## config.mk

```make
export PLATFORM = asap7
export DESIGN_NAME = multicycle_ctr
export DESIGN_NICKNAME = d
export VERILOG_FILES = /design/src/rtl/multicycle_ctr_pkg.sv /design/src/rtl/multicycle_ctr_outdec.sv /design/src/rtl/multicycle_ctr.sv
export SDC_FILE = /design/constraint.sdc
export NUM_CORES = 1
export LEC_CHECK = 0
export BUFFER_PORTS_ARGS = -buffer_cell BUFx2_ASAP7_75t_R
export CORE_UTILIZATION = 47
export CORNER = BC
export CTS_CLUSTER_SIZE = 12
export DETAILED_ROUTE_END_ITERATION = 16
export PLACE_DENSITY_LB_ADDON = 0.2
export REMOVE_ABC_BUFFERS = 1
export SLEW_MARGIN = 20
export SYNTH_ARGS = -nofsm -noshare
export SYNTH_HDL_FRONTEND = slang
export SYNTH_SLANG_ARGS = --single-unit
```

## constraint.sdc

```tcl
# times in ps, capacitances in fF
create_clock -name clk -period 490 [get_ports clk]
set_clock_uncertainty 10 [all_clocks]
set_input_delay 49 -clock clk [delete_from_list [all_inputs] [get_ports clk]]
set_output_delay 49 -clock clk [all_outputs]
set_load 2 [all_outputs]
```

## src/rtl/multicycle_ctr_pkg.sv

```systemverilog
// rtl/multicycle_ctr_pkg.sv - opcodes, state encodings, control codes and control vector for the multi-cycle controller
package multicycle_ctr_pkg;

    // Instruction opcodes (IR[31:26])
    localparam logic [5:0] OP_RTYPE = 6'b000000;
    localparam logic [5:0] OP_LW    = 6'b100011;
    localparam logic [5:0] OP_SW    = 6'b101011;
    localparam logic [5:0] OP_BEQ   = 6'b000100;
    localparam logic [5:0] OP_J     = 6'b000010;
    localparam logic [5:0] OP_ADDI  = 6'b001000;

    // ALU operation select
    localparam logic [1:0] ALUOP_ADD   = 2'b00;
    localparam logic [1:0] ALUOP_SUB   = 2'b01;
    localparam logic [1:0] ALUOP_FUNCT = 2'b10;

    // ALU B operand select
    localparam logic [1:0] SRCB_RT     = 2'b00;
    localparam logic [1:0] SRCB_FOUR   = 2'b01;
    localparam logic [1:0] SRCB_IMM    = 2'b10;
    localparam logic [1:0] SRCB_BRADDR = 2'b11;

    // PC source select
    localparam logic [1:0] PCSRC_ALU    = 2'b00;
    localparam logic [1:0] PCSRC_ALUOUT = 2'b01;
    localparam logic [1:0] PCSRC_JUMP   = 2'b10;

    typedef enum logic [3:0] {
        S_IDLE   = 4'd0,
        S_FETCH  = 4'd1,
        S_DECODE = 4'd2,
        S_MEMADR = 4'd3,
        S_MEMRD  = 4'd4,
        S_MEMWB  = 4'd5,
        S_MEMWR  = 4'd6,
        S_EXEC   = 4'd7,
        S_RWB    = 4'd8,
        S_ADDIWB = 4'd9,
        S_BRANCH = 4'd10,
        S_JUMP   = 4'd11
    } state_e;

    typedef struct packed {
        logic       pc_write;
        logic       pc_write_cond;
        logic       ior_d;
        logic       mem_read;
        logic       mem_write;
        logic       ir_write;
        logic       mem_to_reg;
        logic       reg_dst;
        logic       reg_write;
        logic       alu_src_a;
        logic [1:0] alu_src_b;
        logic [1:0] alu_op;
        logic [1:0] pc_source;
        logic       inst_retired;
    } ctrl_t;

    // States that stall on the memory handshake and run the wait counter
    function automatic logic is_wait_state(input state_e s);
        return (s == S_FETCH) || (s == S_MEMRD) || (s == S_MEMWR);
    endfunction

endpackage

```

## src/rtl/multicycle_ctr_outdec.sv

```systemverilog
// rtl/multicycle_ctr_outdec.sv - combinational state to ungated control vector decode
module multicycle_ctr_outdec
    import multicycle_ctr_pkg::*;
(
    input  state_e state_i,
    output ctrl_t  ctrl_o
);

    // Moore decode; FETCH write enables and MEMWR retire are qualified by memReady in the top
    always_comb begin
        ctrl_o = '0;
        case (state_i)
            S_FETCH: begin
                ctrl_o.mem_read  = 1'b1;
                ctrl_o.alu_src_b = SRCB_FOUR;
                ctrl_o.ir_write  = 1'b1;
                ctrl_o.pc_write  = 1'b1;
            end
            S_DECODE: begin
                ctrl_o.alu_src_b = SRCB_BRADDR;
            end
            S_MEMADR: begin
                ctrl_o.alu_src_a = 1'b1;
                ctrl_o.alu_src_b = SRCB_IMM;
            end
            S_MEMRD: begin
                ctrl_o.mem_read = 1'b1;
                ctrl_o.ior_d    = 1'b1;
            end
            S_MEMWB: begin
                ctrl_o.reg_write    = 1'b1;
                ctrl_o.mem_to_reg   = 1'b1;
                ctrl_o.inst_retired = 1'b1;
            end
            S_MEMWR: begin
                ctrl_o.mem_write    = 1'b1;
                ctrl_o.ior_d        = 1'b1;
                ctrl_o.inst_retired = 1'b1;
            end
            S_EXEC: begin
                ctrl_o.alu_src_a = 1'b1;
                ctrl_o.alu_op    = ALUOP_FUNCT;
            end
            S_RWB: begin
                ctrl_o.reg_write    = 1'b1;
                ctrl_o.reg_dst      = 1'b1;
                ctrl_o.inst_retired = 1'b1;
            end
            S_ADDIWB: begin
                ctrl_o.reg_write    = 1'b1;
                ctrl_o.inst_retired = 1'b1;
            end
            S_BRANCH: begin
                ctrl_o.alu_src_a     = 1'b1;
                ctrl_o.alu_op        = ALUOP_SUB;
                ctrl_o.pc_write_cond = 1'b1;
                ctrl_o.pc_source     = PCSRC_ALUOUT;
                ctrl_o.inst_retired  = 1'b1;
            end
            S_JUMP: begin
                ctrl_o.pc_write     = 1'b1;
                ctrl_o.pc_source    = PCSRC_JUMP;
                ctrl_o.inst_retired = 1'b1;
            end
            default: ctrl_o = '0;
        endcase
    end

endmodule

```

## src/rtl/multicycle_ctr.sv

```systemverilog
// rtl/multicycle_ctr.sv - multi-cycle MIPS control FSM with memory wait and timeout abort
module multicycle_ctr
    import multicycle_ctr_pkg::*;
#(
    parameter int TIMEOUT = 16,
    parameter int CNT_W   = 5
) (
    input  logic       clk,
    input  logic       rst_n,
    input  logic [5:0] opCode,
    input  logic       zero,
    input  logic       memReady,
    output logic       pcWrite,
    output logic       pcWriteCond,
    output logic       iorD,
    output logic       memRead,
    output logic       memWrite,
    output logic       irWrite,
    output logic       memToReg,
    output logic       regDst,
    output logic       regWrite,
    output logic       aluSrcA,
    output logic [1:0] aluSrcB,
    output logic [1:0] aluOp,
    output logic [1:0] pcSource,
    output logic       instRetired,
    output logic       illegalOp,
    output logic       memTimeout,
    output logic [3:0] state
);

    localparam logic [CNT_W-1:0] CNT_LAST = CNT_W'(TIMEOUT - 1);
    localparam logic [CNT_W-1:0] CNT_MAX  = {CNT_W{1'b1}};

    state_e           state_q, state_d;
    logic [CNT_W-1:0] cnt_q, cnt_d;
    logic             timeout_hit;
    logic             illegal;
    ctrl_t            base_ctrl;
    ctrl_t            ctrl;

    // zero is consumed by the datapath through pcWriteCond, not by the sequencer
    logic unused_zero;
    assign unused_zero = zero;

    multicycle_ctr_outdec u_outdec (
        .state_i (state_q),
        .ctrl_o  (base_ctrl)
    );

    // A wait aborts on its last allowed cycle unless memory completes in that same cycle
    assign timeout_hit = (TIMEOUT != 0) && is_wait_state(state_q) && !memReady && (cnt_q == CNT_LAST);

    // State and wait counter registers
    always_ff @(posedge clk) begin
        if (!rst_n) begin
            state_q <= S_IDLE;
            cnt_q   <= '0;
        end else begin
            state_q <= state_d;
            cnt_q   <= cnt_d;
        end
    end

    // Next-state sequencing per opcode, plus illegal-opcode flag in DECODE
    always_comb begin
        state_d = state_q;
        illegal = 1'b0;
        case (state_q)
            S_IDLE:   state_d = S_FETCH;
            S_FETCH: begin
                if (memReady)         state_d = S_DECODE;
                else if (timeout_hit) state_d = S_FETCH;
            end
            S_DECODE: begin
                case (opCode)
                    OP_RTYPE:                state_d = S_EXEC;
                    OP_LW, OP_SW, OP_ADDI:   state_d = S_MEMADR;
                    OP_BEQ:                  state_d = S_BRANCH;
                    OP_J:                    state_d = S_JUMP;
                    default: begin
                        illegal = 1'b1;
                        state_d = S_FETCH;
                    end
                endcase
            end
            S_MEMADR: begin
                case (opCode)
                    OP_LW:   state_d = S_MEMRD;
                    OP_SW:   state_d = S_MEMWR;
                    OP_ADDI: state_d = S_ADDIWB;
                    default: state_d = S_FETCH;
                endcase
            end
            S_MEMRD: begin
                if (memReady)         state_d = S_MEMWB;
                else if (timeout_hit) state_d = S_FETCH;
            end
            S_MEMWR: begin
                if (memReady || timeout_hit) state_d = S_FETCH;
            end
            S_EXEC:   state_d = S_RWB;
            S_MEMWB, S_RWB, S_ADDIWB, S_BRANCH, S_JUMP: state_d = S_FETCH;
            default:  state_d = S_IDLE;
        endcase
    end

    // Counter restarts on every state entry (including timeout re-entry of FETCH) and saturates
    always_comb begin
        cnt_d = cnt_q;
        if (timeout_hit || (state_d != state_q)) begin
            cnt_d = '0;
        end else if (is_wait_state(state_q) && !memReady && (cnt_q != CNT_MAX)) begin
            cnt_d = cnt_q + CNT_W'(1);
        end
    end

    // Handshake qualification of the Moore control vector
    always_comb begin
        ctrl = base_ctrl;
        if (state_q == S_FETCH) begin
            ctrl.ir_write = base_ctrl.ir_write & memReady;
            ctrl.pc_write = base_ctrl.pc_write & memReady;
        end
        if (state_q == S_MEMWR) begin
            ctrl.inst_retired = base_ctrl.inst_retired & memReady;
        end
    end

    assign pcWrite     = ctrl.pc_write;
    assign pcWriteCond = ctrl.pc_write_cond;
    assign iorD        = ctrl.ior_d;
    assign memRead     = ctrl.mem_read;
    assign memWrite    = ctrl.mem_write;
    assign irWrite     = ctrl.ir_write;
    assign memToReg    = ctrl.mem_to_reg;
    assign regDst      = ctrl.reg_dst;
    assign regWrite    = ctrl.reg_write;
    assign aluSrcA     = ctrl.alu_src_a;
    assign aluSrcB     = ctrl.alu_src_b;
    assign aluOp       = ctrl.alu_op;
    assign pcSource    = ctrl.pc_source;
    assign instRetired = ctrl.inst_retired;
    assign illegalOp   = illegal;
    assign memTimeout  = timeout_hit;
    assign state       = state_q;

endmodule

```

## asap7_excerpts/config.mk

```make
# Excerpt of asap7/config.mk
# The design's config.mk overrides what is set with ?=.
export DONT_USE_CELLS          = *x1p*_ASAP7* *xp*_ASAP7*
export DONT_USE_CELLS          += SDF* ICG*
export IO_PLACER_H             ?= M4
export IO_PLACER_V             ?= M5
export MIN_ROUTING_LAYER       ?= M2
export MIN_CLK_ROUTING_LAYER   ?= M4
export MAX_ROUTING_LAYER       ?= M7
```

## asap7_excerpts/tech.lef

```lef
# Excerpt of asap7/lef/asap7_tech_1x_201209.lef
LAYER M1
  TYPE ROUTING ;
  DIRECTION VERTICAL ;
  PITCH 0.036 ;
  WIDTH 0.018 ;
END M1
LAYER M2
  TYPE ROUTING ;
  DIRECTION HORIZONTAL ;
  WIDTH 0.018 ;
  PITCH 0.045 0.036 ;
END M2
LAYER M3
  TYPE ROUTING ;
  DIRECTION VERTICAL ;
  PITCH 0.036 ;
  WIDTH 0.018 ;
END M3
LAYER M4
  TYPE ROUTING ;
  DIRECTION HORIZONTAL ;
  PITCH 0.048 ;
  WIDTH 0.024 ;
END M4
LAYER M5
  TYPE ROUTING ;
  DIRECTION VERTICAL ;
  PITCH 0.048 ;
  WIDTH 0.024 ;
END M5
LAYER M6
  TYPE ROUTING ;
  DIRECTION HORIZONTAL ;
  PITCH 0.064 ;
  WIDTH 0.032 ;
END M6
LAYER M7
  TYPE ROUTING ;
  DIRECTION VERTICAL ;
  PITCH 0.064 ;
  WIDTH 0.032 ;
  TYPE ROUTING ;
  DIRECTION VERTICAL ;
END M7
# Excerpt of asap7/lef/asap7sc7p5t_28_R_1x_220121a.lef
SITE asap7sc7p5t
  CLASS CORE ;
  SIZE 0.054 BY 0.270 ;
END asap7sc7p5t
```

## asap7_excerpts/setRC.tcl

```tcl
# Excerpt of asap7/setRC.tcl
# Resistance in kohm and capacitance in fF, per um of wire. Final timing uses extracted values instead.
set_layer_rc -layer M2 -resistance 4.62311E-02 -capacitance 1.84542E-01
set_layer_rc -layer M3 -resistance 3.63251E-02 -capacitance 1.53955E-01
set_layer_rc -layer M4 -resistance 2.03083E-02 -capacitance 1.89434E-01
set_layer_rc -layer M5 -resistance 1.93005E-02 -capacitance 1.71593E-01
set_layer_rc -layer M6 -resistance 1.18619E-02 -capacitance 1.76146E-01
set_layer_rc -layer M7 -resistance 1.25311E-02 -capacitance 1.47030E-01
set_wire_rc -signal -resistance 3.23151E-02 -capacitance 1.73323E-01
set_wire_rc -clock -resistance 5.13971E-02 -capacitance 1.44549E-01
```

## asap7_excerpts/cells.lib

```liberty
/* Excerpt of the cell library that the flow read, with its values unchanged. Cells: for some kinds
   of gate, the type with the most total area after synthesis (run 1). Some cells of the worst setup
   path after layout (run 1) are included. Some of that path's arcs have their delay table, with
   only the index points near the path's slews and loads. Of an arc's conditions, only those that
   set its delay on the path are kept. Units and nominal conditions, the same in each file, are
   given once. Other cells, attributes and tables are omitted. */
/* asap7/lib/NLDM/asap7sc7p5t_AO_RVT_FF_nldm_211120.lib.gz */
library (asap7sc7p5t_AO_RVT_FF_nldm_211120) {
  delay_model : table_lookup;
  capacitive_load_unit (1,ff);
  leakage_power_unit : "1pW";
  time_unit : "1ps";
  voltage_unit : "1V";
  nom_temperature : 0;
  nom_voltage : 0.77;
  operating_conditions (PVT_0P77V_0C) {
    process : 1;
    temperature : 0;
    voltage : 0.77;
  }
  lu_table_template (delay_template_7x7_x1) {
    variable_1 : input_net_transition;
    variable_2 : total_output_net_capacitance;
  }
  cell (AO21x2_ASAP7_75t_R) {
    area : 0.10206;
    pin (Y) {
      direction : output;
      function : "(A1 * A2) + (B)";
      max_capacitance : 92.16;
      timing () {
        related_pin : "B";
        timing_sense : positive_unate;
        timing_type : combinational;
        when : "(!A1 * A2)";
        cell_fall (delay_template_7x7_x1) {
          index_1 ("5, 10, 20, 40");
          index_2 ("2.88, 5.76, 11.52, 23.04");
          values ( \
            "20.662, 24.7912, 32.0245, 45.6313", \
            "21.7976, 25.9234, 33.1678, 46.769", \
            "24.0298, 28.1465, 35.3374, 48.9402", \
            "27.9075, 32.0717, 39.3803, 53.0092" \
          );
        }
      }
    }
    pin (A1) {
      direction : input;
      capacitance : 0.619635;
      rise_capacitance : 0.619635;
      fall_capacitance : 0.612907;
    }
    pin (A2) {
      direction : input;
      capacitance : 0.635558;
      rise_capacitance : 0.635482;
      fall_capacitance : 0.635558;
    }
    pin (B) {
      direction : input;
      capacitance : 0.635811;
      rise_capacitance : 0.628616;
      fall_capacitance : 0.635811;
    }
  }
}
/* asap7/lib/NLDM/asap7sc7p5t_INVBUF_RVT_FF_nldm_220122.lib.gz */
library (asap7sc7p5t_INVBUF_RVT_FF_nldm_211120) {
  lu_table_template (delay_template_7x7_x1) {
    variable_1 : input_net_transition;
    variable_2 : total_output_net_capacitance;
  }
  cell (BUFx2_ASAP7_75t_R) {
    area : 0.0729;
    pin (Y) {
      direction : output;
      function : "A";
      max_capacitance : 92.16;
      timing () {
        related_pin : "A";
        timing_sense : positive_unate;
        timing_type : combinational;
        cell_rise (delay_template_7x7_x1) {
          index_1 ("10, 20");
          index_2 ("1.44, 2.88");
          values ( \
            "14.375, 16.6819", \
            "17.1077, 19.4002" \
          );
        }
      }
    }
    pin (A) {
      direction : input;
      capacitance : 0.577042;
      rise_capacitance : 0.577042;
      fall_capacitance : 0.576706;
    }
  }
  cell (INVx3_ASAP7_75t_R) {
    area : 0.0729;
    pin (Y) {
      direction : output;
      function : "!A";
      max_capacitance : 92.16;
      timing () {
        related_pin : "A";
        timing_sense : negative_unate;
        timing_type : combinational;
        cell_fall (delay_template_7x7_x1) {
          index_1 ("80, 160");
          index_2 ("5.76, 11.52");
          values ( \
            "18.9832, 28.1473", \
            "23.78, 36.1412" \
          );
        }
      }
    }
    pin (A) {
      direction : input;
      capacitance : 1.95945;
      rise_capacitance : 1.95867;
      fall_capacitance : 1.95945;
    }
  }
}
/* asap7/lib/NLDM/asap7sc7p5t_SIMPLE_RVT_FF_nldm_211120.lib.gz */
library (asap7sc7p5t_SIMPLE_RVT_FF_nldm_250407) {
  lu_table_template (delay_template_7x7) {
    variable_1 : input_net_transition;
    variable_2 : total_output_net_capacitance;
  }
  cell (AND2x2_ASAP7_75t_R) {
    area : 0.08748;
    cell_leakage_power : 91.3895;
    leakage_power () {
      value : 91.3895;
    }
    pin (Y) {
      direction : output;
      function : "(A * B)";
      max_capacitance : 92.16;
    }
    pin (A) {
      direction : input;
      capacitance : 0.565527;
      rise_capacitance : 0.565527;
      fall_capacitance : 0.554236;
    }
    pin (B) {
      direction : input;
      capacitance : 0.577011;
      rise_capacitance : 0.576139;
      fall_capacitance : 0.577011;
    }
  }
  cell (NAND2x1_ASAP7_75t_R) {
    area : 0.08748;
    cell_leakage_power : 73.0228;
    leakage_power () {
      value : 73.0228;
    }
    pin (Y) {
      direction : output;
      function : "(!A) + (!B)";
      max_capacitance : 46.08;
    }
    pin (A) {
      direction : input;
      capacitance : 1.07898;
      rise_capacitance : 1.07898;
      fall_capacitance : 1.04531;
    }
    pin (B) {
      direction : input;
      capacitance : 1.08055;
      rise_capacitance : 1.07894;
      fall_capacitance : 1.08055;
    }
  }
  cell (NOR2x1_ASAP7_75t_R) {
    area : 0.08748;
    pin (Y) {
      direction : output;
      function : "(!A * !B)";
      max_capacitance : 46.08;
      timing () {
        related_pin : "B";
        timing_sense : negative_unate;
        timing_type : combinational;
        cell_rise (delay_template_7x7) {
          index_1 ("10, 20, 40");
          index_2 ("1.44, 2.88");
          values ( \
            "9.4301, 13.2457", \
            "11.9025, 16.3684", \
            "15.1058, 20.9371" \
          );
        }
      }
    }
    pin (A) {
      direction : input;
      capacitance : 1.08944;
      rise_capacitance : 1.05275;
      fall_capacitance : 1.08944;
    }
    pin (B) {
      direction : input;
      capacitance : 1.10419;
      rise_capacitance : 1.10419;
      fall_capacitance : 1.10223;
    }
  }
  cell (OR4x1_ASAP7_75t_R) {
    area : 0.10206;
    cell_leakage_power : 68.2901;
    leakage_power () {
      value : 68.2901;
    }
    pin (Y) {
      direction : output;
      function : "(A) + (B) + (C) + (D)";
      max_capacitance : 46.08;
    }
    pin (A) {
      direction : input;
      capacitance : 0.65693;
      rise_capacitance : 0.65693;
      fall_capacitance : 0.65538;
    }
    pin (B) {
      direction : input;
      capacitance : 0.613645;
      rise_capacitance : 0.602144;
      fall_capacitance : 0.613645;
    }
    pin (C) {
      direction : input;
      capacitance : 0.612334;
      rise_capacitance : 0.599666;
      fall_capacitance : 0.612334;
    }
    pin (D) {
      direction : input;
      capacitance : 0.630443;
      rise_capacitance : 0.61667;
      fall_capacitance : 0.630443;
    }
  }
  cell (OR5x1_ASAP7_75t_R) {
    area : 0.11664;
    pin (Y) {
      direction : output;
      function : "(A) + (B) + (C) + (D) + (E)";
      max_capacitance : 46.08;
      timing () {
        related_pin : "A";
        timing_sense : positive_unate;
        timing_type : combinational;
        cell_fall (delay_template_7x7) {
          index_1 ("10, 20, 40");
          index_2 ("0.72, 1.44");
          values ( \
            "25.8202, 29.002", \
            "28.3299, 31.511", \
            "33.325, 36.5633" \
          );
        }
      }
    }
    pin (A) {
      direction : input;
      capacitance : 0.56734;
      rise_capacitance : 0.56734;
      fall_capacitance : 0.565436;
    }
    pin (B) {
      direction : input;
      capacitance : 0.522478;
      rise_capacitance : 0.511084;
      fall_capacitance : 0.522478;
    }
    pin (C) {
      direction : input;
      capacitance : 0.520474;
      rise_capacitance : 0.508527;
      fall_capacitance : 0.520474;
    }
    pin (D) {
      direction : input;
      capacitance : 0.52088;
      rise_capacitance : 0.508005;
      fall_capacitance : 0.52088;
    }
    pin (E) {
      direction : input;
      capacitance : 0.561649;
      rise_capacitance : 0.547954;
      fall_capacitance : 0.561649;
    }
  }
}
/* asap7/lib/NLDM/asap7sc7p5t_SEQ_RVT_FF_nldm_220123.lib */
library (asap7sc7p5t_SEQ_RVT_FF_nldm_220123) {
  lu_table_template (delay_template_7x7) {
    variable_1 : input_net_transition;
    variable_2 : total_output_net_capacitance;
  }
  cell (DFFHQNx1_ASAP7_75t_R) {
    area : 0.2916;
    leakage_power () {
      value : 150.698;
    }
    pin (QN) {
      direction : output;
      function : "IQN";
      max_capacitance : 46.08;
      timing () {
        related_pin : "CLK";
        timing_sense : non_unate;
        timing_type : rising_edge;
        cell_rise (delay_template_7x7) {
          index_1 ("10, 20");
          index_2 ("5.76, 11.52, 23.04, 46.08");
          values ( \
            "53.2093, 69.1807, 99.5755, 159.863", \
            "55.7888, 71.7458, 102.15, 162.447" \
          );
        }
      }
    }
    pin (CLK) {
      direction : input;
      capacitance : 0.52201;
      rise_capacitance : 0.517449;
      fall_capacitance : 0.52201;
    }
    pin (D) {
      direction : input;
      capacitance : 0.62135;
      rise_capacitance : 0.62135;
      fall_capacitance : 0.619256;
    }
    ff (IQN,IQNN) {
      clocked_on : "CLK";
      next_state : "!D";
    }
  }
}
```

### Cells and area after synthesis (run 1), for the excerpt's cell types

Instances and area:

| library cell | count | total area (µm²) |
|---|---|---|
| DFFHQNx1 | 9 | 2.624 |
| AND2x2 | 11 | 0.962 |
| NAND2x1 | 11 | 0.962 |
| OR4x1 | 7 | 0.714 |
| BUFx2 | 6 | 0.437 |
| NOR2x1 | 4 | 0.350 |
| OR5x1 | 3 | 0.350 |
| INVx3 | 2 | 0.146 |
| AO21x2 | 1 | 0.102 |
| types not in the excerpt (21) | 78 | 7.538 |
| total | 132 | 14.186 |

### Worst setup path after layout (run 1), arc by arc

Loads are pin plus wire capacitance. Wire resistance can move a delay away from a plain table lookup.

| start of the path | value |
|---|---|
| kind | reg2out |
| clock arrival at the launching flip-flop | 28.7 ps |

Arcs:

| library cell | pins | transitions | wire delay to the input (ps) | input transition (ps) | fanout | load capacitance (fF) | cell delay (ps) | output arrival (ps) |
|---|---|---|---|---|---|---|---|---|
| DFFHQNx1 | CLK -> QN | rise -> rise | 0.0 | 14.5 | 14 | 14.31 | 76.7 | 105.4 |
| INVx3 | A -> Y | rise -> fall | 2.1 | 94.4 | 9 | 6.48 | 20.9 | 128.3 |
| OR5x1 | A -> Y | fall -> fall | 0.4 | 29.3 | 1 | 0.68 | 30.4 | 159.2 |
| AO21x2 | B -> Y | fall -> fall | 0.1 | 11.1 | 6 | 6.66 | 26.5 | 185.7 |
| NOR2x1 | B -> Y | fall -> rise | 1.7 | 22.9 | 2 | 1.95 | 14.0 | 201.4 |
| BUFx2 | A -> Y | rise -> rise | 0.1 | 18.5 | 1 | 2.28 | 17.9 | 219.4 |

| at the end point | value |
|---|---|
| arrival | 219.8 ps |
| required time | 431.0 ps |
| path slack | 211.2 ps |

==> results of run 1 <==
[area by class of cell]
class	instances	area, um^2	area share
multi-input cells	97	9.91	0.572
clock buffers	4	0.452	0.0261
flip-flops and latches	9	2.62	0.151
inverters	18	0.919	0.0530
well taps	40	1.17	0.0673
repair buffers	31	2.26	0.130
[power groups by stage]
stage	clock (mW)	combinational, mW	sequential (mW)
after floorplan	0	0.0166	0.0319
after global placement	0	0.0227	0.0322
after detailed placement	0	0.0229	0.0322
after CTS	0.0325	0.0230	0.0313
after global routing	0.0336	0.0241	0.0314
final	0.0321	0.0230	0.0313
[layer usage]
layer  vias to the layer above  share of wire  track usage
M7                           -              0            0
M6                           0              0            0
M5                           0          0.034       0.0215
M4                          12          0.088       0.0239
M3                          67           0.45        0.117
M2                         639           0.42        0.158
M1                         515              -            -
[registers in the layout, summed over array words and instances, names as in the netlist]
name / cells
state: 4
cnt_q: 5
[cells by family after synthesis]
family                    count (synthesis)  share of synthesized area
DFF                                       9                      0.185
and+or+nand+nor                          64                      0.430
xor gates and xnor gates                  5                     0.0565
AOI/OAI and AO/OA                        28                      0.213
buffers and inverters                    26                      0.116
[stage by stage]
stage / hold WS [ps] / util / instances
5_1_grt: 23.2 / 0.589 / 199
6_report: 24.4 / 0.589 / 199
3_5_place_dp: 39.2 / 0.573 / 195
4_1_cts: 23.7 / 0.589 / 199
3_3_place_gp: 38.6 / 0.573 / 195
2_1_floorplan: 37.3 / - / 124
[layout by cell type (no fill, tap or decap), types with 2 or more instances in the layout]
cell type  instances
OR5x1              3
NOR2x1             4
NAND2x2            2
INVx1             13
BUFx2             34
AOI21x1            5
AND4x1             5
XOR2x2             2
AO21x1             8
OR4x1              7
DFFHQNx1           9
OA21x2             6
AND3x1             8
OAI21x1            3
OR3x1              4
AND5x1             3
INVx3              2
INVx2              2
NAND2x1           11
AND2x2            11
XNOR2x2            3
OR2x2              5
OA211x2            2
[critical path, delay by kind of cell, from the launching register on]
family,cells,cell delay [ps]
flops,1,77
simple gates,2,44
buf+inv,2,39
compound gates,1,26
[how the worst max path moves through the flow]
stage | start | cells after the start | end
detailed placement | state[0] | 7 | cnt_q[2]
global placement | state[0] | 7 | cnt_q[2]
CTS | state[3] | 5 | memTimeout
global route | state[3] | 5 | memTimeout
finish | state[3] | 5 | memTimeout
floorplan | state[0] | 7 | cnt_q[2]
==> results.ini, run 1 <==
[status]
run_status=finished, final reports clean

[power_and_ir_drop]
power_leakage_nw=11.5
netSwitchingFraction=0.281
power_density_nw_per_um2=4990
internal_power_mw=0.0621
total_power_mw=0.0864
pwr-share-clk=0.372
p_seq_frac=0.363
switchingPower_mw=0.0243
ir_drop_mv=3.29
combPwrFrac=0.266

[detailed_routing]
drt-initial-drc-count=15
wl_m4_um=26
drtAntennaViolNets=0
avgViaCountPerCell=6.20
wl_per_cell_um=1.48
m2_length_um=123
routed-via-count=1233
wl_um=294
drt-pass1-iter-count=3
wl_m3_um=133
drc_errors=0

[floorplan]
rows=20
die_area_um2=56.1
die_w_um=7.49
die_y_um=7.49
start_util=0.482
fp.coreArea_um2=29.5
io_pins=33

[timing]
rsz0062_at_grt=no
period_share=0.569
slew_headroom=0.639
finalSetupViolations=0
hold_viol_final=0
tightest_slew_ps=115
setup_ws_ps=211
clock.fmax_ghz=3.59
min_period_ps=279
drv_slew=0
fin_setup_tns_ps=0

[clock_network]
cts_buffers=3
ctsLongestPathBuffers=2
clkLatencyLatePin_ps=29
cts.reportedPaths.clkPinSlew_ps=15
post-cts-setup-buffer-count=0
cts_root_buf=BUFx2
holdBufCountCts=0
cts_resized=0
clock_sinks=9
htreeDepth=1
cts_tree=built

[yosys]
ys_seq_area_frac=0.185
synth_cell_types=30
ys_ff_latch=9
syn_inst=132
syn_area_um2=14.2
yosysWarnings=1
yosysTopAreaCell=DFFHQNx1
async_flop_share=0
synth-main-ff-cell=DFFHQNx1
avgSynthCellArea_um2=0.107
synth.area.top_cells=DFFHQNx1, AND2x2, NAND2x1
yosys.area.top_type_share=0.185
post-synth-top-count-cell=INVx1
synth_commonest_cells=INVx1, AND2x2, NAND2x1, DFFHQNx1

[hold_path]
min_delay_worst_endpoint=state[3]
hold_class=primary input to flop
min_from=rst_n
hold_depth=2

[critical_path]
crit_path_top_delay_cell=DFFHQNx1
cp_data_required_time_ps=431
reg2reg_setup_slack_ps=218
crit_fanout=14
worst_setup_path_start_kind=flop
r2r-end=cnt_q[2]
arrival_ps=220
cp_slowest_stage_delay_ps=77
cp-end-kind=primary output
r2r_start=state[0]
crit_type=flop to primary output
r2r_cells=7
path_cells=INVx3 -> OR5x1 -> AO21x2 -> NOR2x1 -> BUFx2

[global_routing]
grtUsageTotal=0.0654
grt_pass1_wl_um=501
grt_max_degree=19
overflow=0
grt_pass1_vias=1142

[flow_run]
max_cap_violations=0

[final_layout]
nNetsFinal=170
antenna_cells=0
drive_above_1_share=0.472
area_growth_pct=22.2
final_area_um2=17.3
nFillCells=189

[placement]
dp_slack_ps=215
gp_congestion=0.509
portBuffers=31
dpl_cell_area_um2=16.9
detailed_place_hpwl_um=236

Note: power is estimated with default switching activity, not from simulation.
==> run 2, diff against run 1 <==
Clock period 490 ps to 250 ps, I/O delays scaled along.
==> run 2 against run 1 <==
Largest power group is now registers. Power is 72% higher. Utilization is 2.9 points higher. Via count is 4.9% higher. Critical endpoint is now cnt_q[3]. Sequential share of layout area is 0.72 points lower. Critical path depth is 2 higher. Global-route usage hardly changed. Combinational power is 120% higher. Sequential cell count stayed put. Clock power is 24% higher.
==> results.ini, run 2 (synthesis gave the netlist of run 1 again) <==
[detailed_routing]
wl_m4_um=31
dr.max_layer_used=M5
wl_per_cell_um=1.43
wl_m3_um=140
drc_errors=0
avgViaCountPerCell=6.16
drtAntennaViolNets=0
m2_length_um=118
drt-pass1-iter-count=2
drt-initial-drc-count=6
routed-via-count=1293
wl_um=300

[critical_path]
worstSetupStartpoint=state[2]
cp_data_required_time_ps=265
reg2reg_setup_slack_ps=10
r2r-end=cnt_q[3]
crit_top_cell=OA211x2
crit_path_top_delay_cell=DFFHQNx1
crit_family=compound AO/OA/AOI/OAI gates
arrival_ps=255
crit_type=flop to flop
r2r_cells=7
path_cells=INVx4 -> OR3x1 -> OA33x2 -> OA211x2 -> AND5x1 -> OA211x2 -> AND2x2
cp_slowest_stage_delay_ps=59
r2r_start=state[2]
critPathBufInv=1
cp-end-kind=flop
worst_setup_path_start_kind=flop
crit_fanout=6

[timing]
min_period_ps=240
finalSetupViolations=0
clock.fmax_ghz=4.17
rsz0062_at_grt=no
drv_slew=0
period_share=0.960
fin_setup_tns_ps=0
slew_headroom=0.823
hold_viol_final=0
tightest_slew_ps=56.6
hold_slack_ps=1.76

[power_and_ir_drop]
total_power_mw=0.149
power_density_nw_per_um2=8160
ir_drop_mv=5.90
power_leakage_nw=12.9

[floorplan]
die_y_um=7.49
die_area_um2=56.1
rows=20
io_pins=33
die_w_um=7.49
start_util=0.482
fp.coreArea_um2=29.5

[clock_network]
htreeDepth=1
clkLatencyLatePin_ps=28
holdBufCountCts=0
cts_root_buf=BUFx2
clock_sinks=9
cts.reportedPaths.clkPinSlew_ps=13
cts_resized=0
post-cts-setup-buffer-count=0
cts_tree=built
cts_buffers=3
ctsLongestPathBuffers=2

[hold_path]
min_delay_worst_endpoint=state[3]
min_from=rst_n
hold_class=primary input to flop
hold_depth=2

[flow_run]
max_cap_violations=0

[final_layout]
final_common_cell=BUFx2
antenna_cells=0
nNetsFinal=181
drive_above_1_share=0.506
layout_common_cells=BUFx2, INVx1, NAND2x1, AND2x2, BUFx3
nFillCells=177
largest_register=cnt_q
area_growth_pct=28.3
largest_register_ffs=5

[global_routing]
grt_max_degree=19
grt_pass1_vias=1207
grt_pass1_wl_um=500
grtUsageTotal=0.0651
overflow=0

[placement]
detailed_place_hpwl_um=254
portBuffers=31
gp_congestion=0.518

[status]
run_status=finished, final reports clean

## run 2: worst max path at each step
stage                          end  cells past startpoint
after floorplan           cnt_q[2]                      7
final                     cnt_q[3]                      7
after CTS                 cnt_q[3]                      7
after global placement    cnt_q[2]                      8
after detailed placement  cnt_q[1]                      7
after global routing      cnt_q[3]                      7
## run 2: report_power, final
| part | internal (mW) | switching [mW] |
|---|---|---|
| combinational | 0.0250 | 0.0265 |
| clock | 0.0211 | 0.0187 |
| sequential | 0.0558 | 0.00140 |
| total | 0.102 | 0.0466 |
## run 2: routing by layer
layer | vias to the layer above | track usage
M7 | - | 0
M6 | 0 | 0
M5 | 0 | 0.0178
M4 | 14 | 0.0254
M3 | 72 | 0.128
M2 | 670 | 0.145
M1 | 537 | -
## run 2: area by class of cell
| type | count | area [um^2] | area share |
|---|---|---|---|
| timing repair buffer | 42 | 3.28 | 0.180 |
| inverter | 18 | 0.919 | 0.0505 |
| clock buffer | 4 | 0.292 | 0.0160 |
| multi-input combinational | 97 | 9.91 | 0.545 |
| tap | 40 | 1.17 | 0.0641 |
| sequential | 9 | 2.62 | 0.144 |
## run 2: worst register-to-register path, stage delays in order, from the launching register on
cell	delay, ps
DFFHQNx1	59
INVx4	13
OR3x1	26
OA33x2	31
OA211x2	28
AND5x1	19
OA211x2	32
AND2x2	18
## run 2: stage by stage
step | area, um^2 | utilization | instances | worst slack [ps]
detailed placement | 17.9 | 0.608 | 206 | 11.4
floorplan | 13.5 | - | 124 | -11.5
global route | 18.2 | 0.618 | 210 | 4.73
finish | 18.2 | 0.618 | 210 | 10.0
CTS | 18.2 | 0.618 | 210 | 10.6
global placement | 17.9 | 0.608 | 206 | 12.8
